## src/rtl/gpu_pkg.sv

```systemverilog
// Shared GPU core encodings: scheduler state and fetcher state.
package gpu_pkg;

  typedef enum logic [2:0] {
    CORE_IDLE    = 3'b000,
    CORE_FETCH   = 3'b001,
    CORE_DECODE  = 3'b010,
    CORE_REQUEST = 3'b011,
    CORE_WAIT    = 3'b100,
    CORE_EXECUTE = 3'b101,
    CORE_UPDATE  = 3'b110,
    CORE_DONE    = 3'b111
  } core_state_t;

  typedef enum logic [2:0] {
    FETCHER_IDLE     = 3'b000,
    FETCHER_FETCHING = 3'b001,
    FETCHER_FETCHED  = 3'b010
  } fetcher_state_t;

endpackage

```

## src/rtl/fetcher.sv

```systemverilog
// Per-core instruction fetcher: one program-memory read per FETCH, result held for the decoder.
// Define FETCHER_CACHE_EN to add a one-entry last-instruction cache that skips re-reading the same PC.
module fetcher
  import gpu_pkg::*;
#(
  parameter int prog_mem_addr_bits = 8,
  parameter int prog_mem_data_bits = 16
) (
  input  logic                          clk,
  input  logic                          reset,
  input  logic [2:0]                    core_state,
  input  logic [prog_mem_addr_bits-1:0] current_pc,
  output logic                          mem_read_valid,
  output logic [prog_mem_addr_bits-1:0] mem_read_address,
  input  logic                          mem_read_ready,
  input  logic [prog_mem_data_bits-1:0] mem_read_data,
  output logic [2:0]                    fetcher_state,
  output logic [prog_mem_data_bits-1:0] instruction,
  output logic [15:0]                   fetch_count
);

  logic [2:0]                    r_state;
  logic                          r_memReadValid;
  logic [prog_mem_addr_bits-1:0] r_memReadAddress;
  logic [prog_mem_data_bits-1:0] r_instruction;
  logic [15:0]                   r_fetchCount;
  logic                          w_cacheHit;

`ifdef FETCHER_CACHE_EN
  // Tag is only ever invalidated by reset: program memory cannot change during a kernel.
  logic [prog_mem_addr_bits-1:0] r_tag;
  logic                          r_tagValid;

  assign w_cacheHit = r_tagValid && (r_tag == current_pc);

  always_ff @(posedge clk) begin
    if (reset) begin
      r_tag      <= '0;
      r_tagValid <= 1'b0;
    end else if (r_state == FETCHER_FETCHING && mem_read_ready) begin
      r_tag      <= r_memReadAddress;
      r_tagValid <= 1'b1;
    end
  end
`else
  assign w_cacheHit = 1'b0;
`endif

  always_ff @(posedge clk) begin
    if (reset) begin
      r_state          <= FETCHER_IDLE;
      r_memReadValid   <= 1'b0;
      r_memReadAddress <= '0;
      r_instruction    <= '0;
      r_fetchCount     <= '0;
    end else begin
      case (r_state)
        FETCHER_IDLE: begin
          if (core_state == CORE_FETCH) begin
            if (w_cacheHit) begin
              r_state <= FETCHER_FETCHED;
            end else begin
              r_memReadAddress <= current_pc;
              r_memReadValid   <= 1'b1;
              r_state          <= FETCHER_FETCHING;
            end
          end
        end
        // Address and valid stay frozen until the controller answers.
        FETCHER_FETCHING: begin
          if (mem_read_ready) begin
            r_instruction  <= mem_read_data;
            r_memReadValid <= 1'b0;
            r_fetchCount   <= r_fetchCount + 16'd1;
            r_state        <= FETCHER_FETCHED;
          end
        end
        FETCHER_FETCHED: begin
          if (core_state == CORE_DECODE) begin
            r_state <= FETCHER_IDLE;
          end
        end
        default: begin
          r_state        <= FETCHER_IDLE;
          r_memReadValid <= 1'b0;
        end
      endcase
    end
  end

  assign mem_read_valid   = r_memReadValid;
  assign mem_read_address = r_memReadAddress;
  assign fetcher_state    = r_state;
  assign instruction      = r_instruction;
  assign fetch_count      = r_fetchCount;

endmodule

```

## config.mk

```make
export PLATFORM = asap7
export DESIGN_NAME = fetcher
export DESIGN_NICKNAME = d
export VERILOG_FILES = /design/src/rtl/gpu_pkg.sv /design/src/rtl/fetcher.sv
export SDC_FILE = /design/constraint.sdc
export NUM_CORES = 1
export LEC_CHECK = 0
export BUFFER_PORTS_ARGS = -buffer_cell BUFx2_ASAP7_75t_R
export CORE_ASPECT_RATIO = 0.9
export CORE_MARGIN = 0.75
export CORE_UTILIZATION = 40
export CORNER = TC
export CTS_BUF_LIST = BUFx4_ASAP7_75t_R
export DETAILED_ROUTE_END_ITERATION = 12
export GPL_TIMING_DRIVEN = 0
export PLACE_DENSITY = 0.66
export SETUP_SLACK_MARGIN = 40.0
export SKIP_CTS_REPAIR_TIMING = 1
export SKIP_LAST_GASP = 1
export SLEW_MARGIN = 40
export SYNTH_ARGS = -nofsm -noshare
export SYNTH_HDL_FRONTEND = slang
export SYNTH_SLANG_ARGS = --single-unit
export TNS_END_PERCENT = 30
```

## constraint.sdc

```tcl
# times in ps, capacitances in fF
create_clock -name clk -period 489 [get_ports clk]
set_clock_uncertainty 20 [all_clocks]
set_input_delay 97.8 -clock clk [delete_from_list [all_inputs] [get_ports clk]]
set_output_delay 97.8 -clock clk [all_outputs]
set_load 1 [all_outputs]
```

* After elaboration in Yosys (flattened, before gate mapping)
Cells that the tools add are included.
** Storage, ports and cells
- Output and inout port bits :: 44
- Flip-flop bits (word level) :: 44
- Word-level logic and storage cells :: 26
- Input bits :: 30
** Operators by class
- Add/sub/neg operators :: 1
- Equality and inequality tests :: 7
- Bitwise logic cells :: 1
- Reduce and logical (&&, ||, !) cells :: 5
- Multiplexer cells :: 7
** Operators by type and width (number)
- adder 16 x 1 -> 16 bit (second input constant) :: 1
- two-way mux 3 bit :: 3
- one-hot mux 3 bit (3 select lines) :: 1
- equality test 3 x 1 -> 1 bit (second input constant) :: 2
- equality test 3 x 2 -> 1 bit (second input constant) :: 2
- inequality test 2 bit (second input constant) :: 3
- AND reduction 3 bit :: 2
- AND reduction 2 bit :: 2
- logical NOT 3 bit :: 1
- one-hot mux 1 bit (3 select lines) :: 1
- two-way mux 1 bit :: 2
- inverter 1 bit :: 1

* Logic depth before layout (Yosys ltp)
Gate-level depths: netlist of the first run.
- Depth in word-level cells :: 3
- Gate-level depth with buffers :: 6
- Gate-level depth less buffers :: 4

* Least setup slack after synthesis of the first run
OpenSTA, ideal clock, no wires.
- Path type :: input-to-reg
- From :: input port core_state[0]
- To :: register r_memReadValid, in the netlist mem_read_valid
- Required time :: 448.4 ps
- Setup slack :: 205.8 ps
- Setup time :: 20.6 ps
- Arrival :: 242.6 ps
- Buffers on the path :: 2
- Stages :: 6
- Cells stage by stage :: INVx1 > OR5x1 > BUFx2 > BUFx3 > OA21x2 > NOR2x1
** On the way
- Word-level cells in the longest chain between the ends :: 3
** Ends and longest elaborated chain
- start, declared :: RTL line fetcher.sv:11 : input logic [2:0] core_state,
- equality test 3 x 1 -> 1 bit :: RTL line fetcher.sv:59 : if (core_state == CORE_FETCH) begin
- inequality test 2 bit (no source line)
- AND reduction 3 bit (no source line)
- end signal, assigned :: RTL line fetcher.sv:52 : r_memReadValid <= 1'b0;
- end signal, assigned :: RTL line fetcher.sv:64 : r_memReadValid <= 1'b1;
- end signal, assigned :: RTL line fetcher.sv:73 : r_memReadValid <= 1'b0;
- end, declared :: RTL line fetcher.sv:23 : logic r_memReadValid;
No other way between the ends.
A chain may end at the register's enable or synchronous reset.

* Worst setup path after layout of the first run
- From :: register r_fetchCount[9], in the netlist fetch_count[9]
- To :: output port fetch_count[9]
** RTL lines
- start, declared :: RTL line fetcher.sv:26 : logic [15:0] r_fetchCount;
- start signal, assigned :: RTL line fetcher.sv:74 : r_fetchCount <= r_fetchCount + 16'd1;
- end, declared :: RTL line fetcher.sv:19 : output logic [15:0] fetch_count
No word-level cell between the ends.

==> reports/qor.csv, run 1 <==
stage,metric,value,unit
drt,wl_m2,221,um
critical_path,critPathLaunch,fetch_count[9],
clock_network,cts_buffer_depth,2,
synthesis,ys.flop_type,DFFHQNx1,
synthesis,yosysSeqAreaShare,44.8,%
critical_path,start_kind,register,
pwr,total_power,0.185,mW
placed_design,port_buffers,72,
drt,detailroute.via_count,2132,
drt,drt_wl_total,554,um
critical_path,reg2reg_depth,5,
synthesis,async_reset_ff_share,0,%
placed_design,pre_cts_slack,174,ps
floorplan,ios,74,
timing,fin_setup_tns,0,ps
synthesis,syn_avg_cell_area,0.126,sq um
clock_network,numCtsBuffers,5,
floorplan,start_util,40.6,%
flow_run,drv_cap,0,
timing,fmax,3350,MHz
grt,overflow,0,
timing,hold_violations,0,
critical_path,required,371,ps
grt,grt_pass1_wl,899,um
placed_design,dp_hpwl,411,um
critical_path,worstReg2RegEnd,fetch_count[14],
floorplan,fp.coreArea,68.9,sq um
drt,drtIter0Drc,53,
status,outcome,completed,
critical_path,r2r_slack,206,ps
drt,wl_m3,243,um
critical_path,worstPathArrival,180,ps
critical_path,reg2reg_from,fetch_count[1],
floorplan,die_w,10.3,um
floorplan,die_y,9.44,um
timing,finalCritPeriodShare,61.0,%
critical_path,crit_end,fetch_count[9],
drt,drc,0,
clock_network,tritoncts,built,
drt,dr_wl_m4,58,um
grt,grt_max_degree,15,
synthesis,ys_ff_latch,43,
timing,worst_slack,191,ps
critical_path,crit_fanout,6,
synthesis,yosys_warnings,1,
floorplan,num_rows,29,
clock_network,clk_pin_slew_worst_paths,27,ps
timing,drv_slew,0,
layout,areaGrowthSynthToFinish,27.4,%
layout,final_cell_mix,"BUFx2 (81), INVx1 (47), DFFHQNx1 (43)",
timing,finalSetupViolCount,0,
timing,rsz0062_at_grt,false,
drt,wl_per_cell,1.54,um
drt,first_pass_iters,3,
timing,min_period,298,ps
clock_network,clkSinkCount,43,
critical_path,critPathKind,register to output pin,
grt,grt_pass1_vias,2102,
timing,slew_headroom,82.6,%
layout,final_common_cell,BUFx2,
synthesis,yosysUniqueCellTypes,28,
synthesis,synth.net_count,252,
synthesis,synth_area,28.0,sq um
layout,drive_above_1_share,47.4,%
timing,worst_pin_slew,55.6,ps
placed_design,place_congestion,0.527,
pwr,vdd_drop_max,0.00118,V
layout,nets,331,
floorplan,dieArea,97.4,sq um
drt,via_per_inst,5.92,
synthesis,synthCells,222,
min_path,worstHoldPathType,register to register,
clock_network,ctsRootBufferMaster,BUFx4,
layout,antenna_cells,0,
clock_network,cts_max_level,2,
grt,track_usage,7.15,%
clock_network,insertion_delay,58,ps
pwr,p_per_area,5180,mW/mm^2
drt,antenna_left,0,
pwr,leakagePower,34.6,nW
critical_path,critPathCaptureType,output pin,
drt,highest_layer,M5,
-- cell usage after synthesis (all sizes together) (2+ instances only) --
| library cell | number | share of area, % |
|---|---|---|
| INV | 49 | 7.8 |
| DFFHQN | 43 | 45 |
| OA211 | 25 | 10 |
| NAND2 | 24 | 7.5 |
| BUF | 12 | 3.5 |
| OAI21 | 10 | 4.2 |
| OR3 | 10 | 3.1 |
| OR2 | 8 | 2.6 |
| AND3 | 6 | 2.0 |
| OR5 | 6 | 2.7 |
| AND5 | 4 | 1.7 |
| OA21 | 4 | 1.5 |
| AND2 | 3 | 0.94 |
| AOI21 | 3 | 1.3 |
| NOR2 | 3 | 0.94 |
| NOR3 | 3 | 1.7 |
| OR4 | 3 | 1.1 |
| AND4 | 2 | 0.73 |
| XNOR2 | 2 | 1.1 |
-- where the power goes --
part	internal, mW	switching (mW)
sequential	0.107	0.00186
clock	0.0213	0.0357
combinational	0.0105	0.00842
total	0.139	0.0460
-- worst max-delay path, stage by stage (launching register included) --
cell and delay, ps:
DFFHQNx1 73, INVx1 25, BUFx2 24
-- logic make-up (layout without fill, tap and decap cells) --
logic type             count (synthesis)  in the layout  synth area share, %
buffers and inverters                 61            141                 11.2
AO/OA/AOI/OAI                         43             43                 17.6
flip-flops                            43             43                 44.8
XOR/XNOR                               2              2                 1.15
other                                  1              1                0.156
AND/OR/NAND/NOR                       72             72                 25.1
-- sequential cells by signal (all words and copies together), names as in the netlist --
name              count
instruction          16
fetcher_state         2
fetch_count          16
mem_read_address      8
mem_read_valid        1
-- per-layer routing --
layer  track usage [%]  vias up
M3                13.4      123
M7                   0        -
M4                3.18       42
M6                   0        0
M5                3.32        0
M1                   -      887
M2                15.2     1080
-- worst min path at each step --
stage	slack, ps	depth (start not counted)	endpoint	startpoint
3_3_place_gp	38	1	fetch_count[6]	fetch_count[6]
6_report	37	1	fetch_count[6]	fetch_count[6]
4_1_cts	38	1	fetch_count[6]	fetch_count[6]
5_1_grt	39	1	fetch_count[6]	fetch_count[6]
2_1_floorplan	35	1	fetch_count[6]	fetch_count[6]
3_5_place_dp	37	1	fetch_count[6]	fetch_count[6]
-- through the flow --
step	cells	hold WS [ps]	utilization, %	cell area [sq um]
after global placement	352	37.7	50.7	34.9
after global routing	360	39.1	51.8	35.7
after CTS	360	37.7	51.8	35.7
after detailed placement	352	37.3	50.7	34.9
after floorplan	222	34.5	-	28.0
final	360	37.1	51.8	35.7
-- area by class of cell --
class                           instances  area, sq um
Clock buffer                            5        0.510
Buffer                                 12        0.977
Fill cell                             404         33.2
Sequential cell                        43         12.5
Timing Repair Buffer                   72         5.25
Inverter                               49         2.17
Tap cell                               58         1.69
Tie cell                                1       0.0437
Clock inverter                          3        0.233
Multi-Input combinational cell        117         12.3
(Power assumes the default switching activity.)
==> run 2: changes to the inputs <==
ABC_AREA = 1   (was unset)
PLACE_DENSITY = 0.68   (was 0.66)
clock period = 260 ps   (was 489 ps; I/O delays follow)
==> reports/qor.csv, run 2 <==
stage,metric,value,unit
drt,antenna_left,0,
drt,drc,0,
critical_path,path_cells,INVx2 -> BUFx3,
timing,finalCritPeriodShare,95.8,%
floorplan,num_rows,30,
timing,finalSetupViolCount,0,
pwr,p_per_area,8360,mW/mm^2
floorplan,die_y,9.88,um
placed_design,dp_hpwl,438,um
pwr,leakagePower,43.8,nW
min_path,worstHoldPathType,input port to register,
grt,grt_pass1_vias,2090,
floorplan,ios,74,
synthesis,netlist.area_leader.share,40.2,%
critical_path,r2r_slack,17,ps
timing,worst_pin_slew,56.1,ps
layout,final_common_cell,BUFx2,
layout,areaGrowthSynthToFinish,37.9,%
grt,overflow,0,
timing,fmax,4010,MHz
placed_design,port_buffers,72,
clock_network,numCtsBuffers,5,
layout,final_util,57.2,%
placed_design,placedCellCount,382,
timing,min_period,249,ps
drt,via_per_inst,5.38,
status,outcome,completed,
grt,grt_max_degree,14,
timing,fin_setup_tns,0,ps
critical_path,critPathKind,register to output pin,
pwr,vdd_drop_max,0.00314,V
clock_network,tritoncts,built,
synthesis,yosys_warnings,1,
critical_path,slowest_stage,DFFHQNx1,
synthesis,yosysSeqAreaShare,40.2,%
placed_design,placed_area,38.6,sq um
synthesis,ys_ff_latch,43,
critical_path,start_kind,register,
synthesis,yosys.cell_count.top_type,INVx1,
layout,antenna_cells,0,
layout,final_cell_mix,"BUFx2 (79), INVx1 (44), DFFHQNx1 (43)",
critical_path,crit_fanout,4,
layout,drive_above_1_share,52.7,%
drt,drt_wl_total,591,um
synthesis,netlist_top_cells_count,"INVx1 (48), DFFHQNx1 (43), OA21x2 (39)",
clock_network,clk_pin_slew_worst_paths,26,ps
timing,hold_violations,0,
synthesis,ys_top_cells_by_area,"DFFHQNx1 (40%), OA21x2 (13%), NOR2x1 (7.0%)",
layout,final_cells,424,
timing,rsz0062_at_grt,true,
layout,nets,393,
drt,first_pass_iters,3,
synthesis,syn_avg_cell_area,0.125,sq um
floorplan,die_w,10.8,um
critical_path,critical_path.max_stage_delay,75,ps
synthesis,synth_top_area_cell,DFFHQNx1,
layout,stdcell_area,43.1,sq um
drt,drtIter0Drc,25,
drt,wl_per_cell,1.39,um
clock_network,ctsRootBufferMaster,BUFx4,
critical_path,required,188,ps
floorplan,fp.coreArea,75.2,sq um
critical_path,critPathCaptureType,output pin,
grt,track_usage,6.63,%
clock_network,insertion_delay,56,ps
floorplan,start_util,41.5,%
clock_network,clkSinkCount,43,
synthesis,async_reset_ff_share,0,%
synthesis,synthCells,250,
placed_design,place_congestion,0.510,
timing,drv_slew,0,
drt,detailroute.via_count,2280,
floorplan,dieArea,107,sq um
grt,grt_pass1_wl,921,um
flow_run,drv_cap,0,
synthesis,synth.net_count,280,
clock_network,cts_buffer_depth,2,
synthesis,synth_area,31.2,sq um
synthesis,yosysUniqueCellTypes,22,
critical_path,worstPathArrival,177,ps
synthesis,ys.flop_type,DFFHQNx1,
clock_network,cts_max_level,2,
timing,slew_headroom,82.5,%
[run 2: cell count changes in the layout (fill, tap and decap cells not counted), sizes merged, moves of 7 or more]
cell,delta
OA211,-25
OR3,-10
NOR2,+26
OAI21,+7
OR2,-8
BUF,+32
AND2,+7
OA21,+35
NAND3,+9
AOI21,+8
[run 2: through the flow]
stage               worst slack (ps)  hold slack (ps)  power, mW
floorplan                       29.4             26.7      0.242
global placement                9.54             32.7      0.259
detailed placement              7.14             33.0      0.259
CTS                            -1.83            -7.78      0.357
global route                    6.84             6.07      0.370
finish                          10.9             6.87      0.360
[run 2: kinds of logic (layout without fill, tap and decap cells)]
family / count (synthesis) / count (layout) / synth area share [%]
AND/OR/NAND/NOR: 74 / 74 / 24.5
AO/OA/AOI/OAI: 70 / 70 / 24.7
buffers and inverters: 62 / 176 / 10.5
flip-flops: 43 / 43 / 40.2
other: 1 / 1 / 0.140
[run 2: final timing paths]
kind / endpoint / start / cells after the start
worst min-delay path: fetcher_state[1] / reset / 3
worst min register to register: mem_read_address[1] / mem_read_address[1] / 1
worst max-delay path: fetcher_state[1] / fetcher_state[1] / 2
worst max register to register: fetch_count[6] / fetcher_state[0] / 7
[run 2: power breakdown]
group	switching (mW)	total [mW]	internal, mW
Combinational	0.0237	0.0516	0.0278
Sequential	0.00289	0.204	0.201
Clock	0.0654	0.104	0.0386
Total	0.0921	0.360	0.268
[run 2: area by class of cell]
| class | instances | area, sq um |
|---|---|---|
| multi-input combinational | 144 | 15.8 |
| sequential | 43 | 12.5 |
| tap | 60 | 1.75 |
| clock buffer | 5 | 0.510 |
| timing repair buffer | 106 | 8.44 |
| tie | 1 | 0.0437 |
| buffer | 10 | 1.27 |
| clock inverter | 3 | 0.190 |
| fill | 443 | 32.2 |
| inverter | 52 | 2.48 |
[run 2: metal layers]
metal,track usage [%],wire length [um],up-vias
M7,0,0,-
M6,0,0,0
M5,1.62,17,0
M4,3.23,66,26
M3,11.1,244,107
M2,16.8,262,1150
M1,-,-,997
[run 2: worst max-delay path, delay by kind of cell (launching register included)]
family | cells | cell delay (ps)
flip-flops | 1 | 75
buffers and inverters | 2 | 44
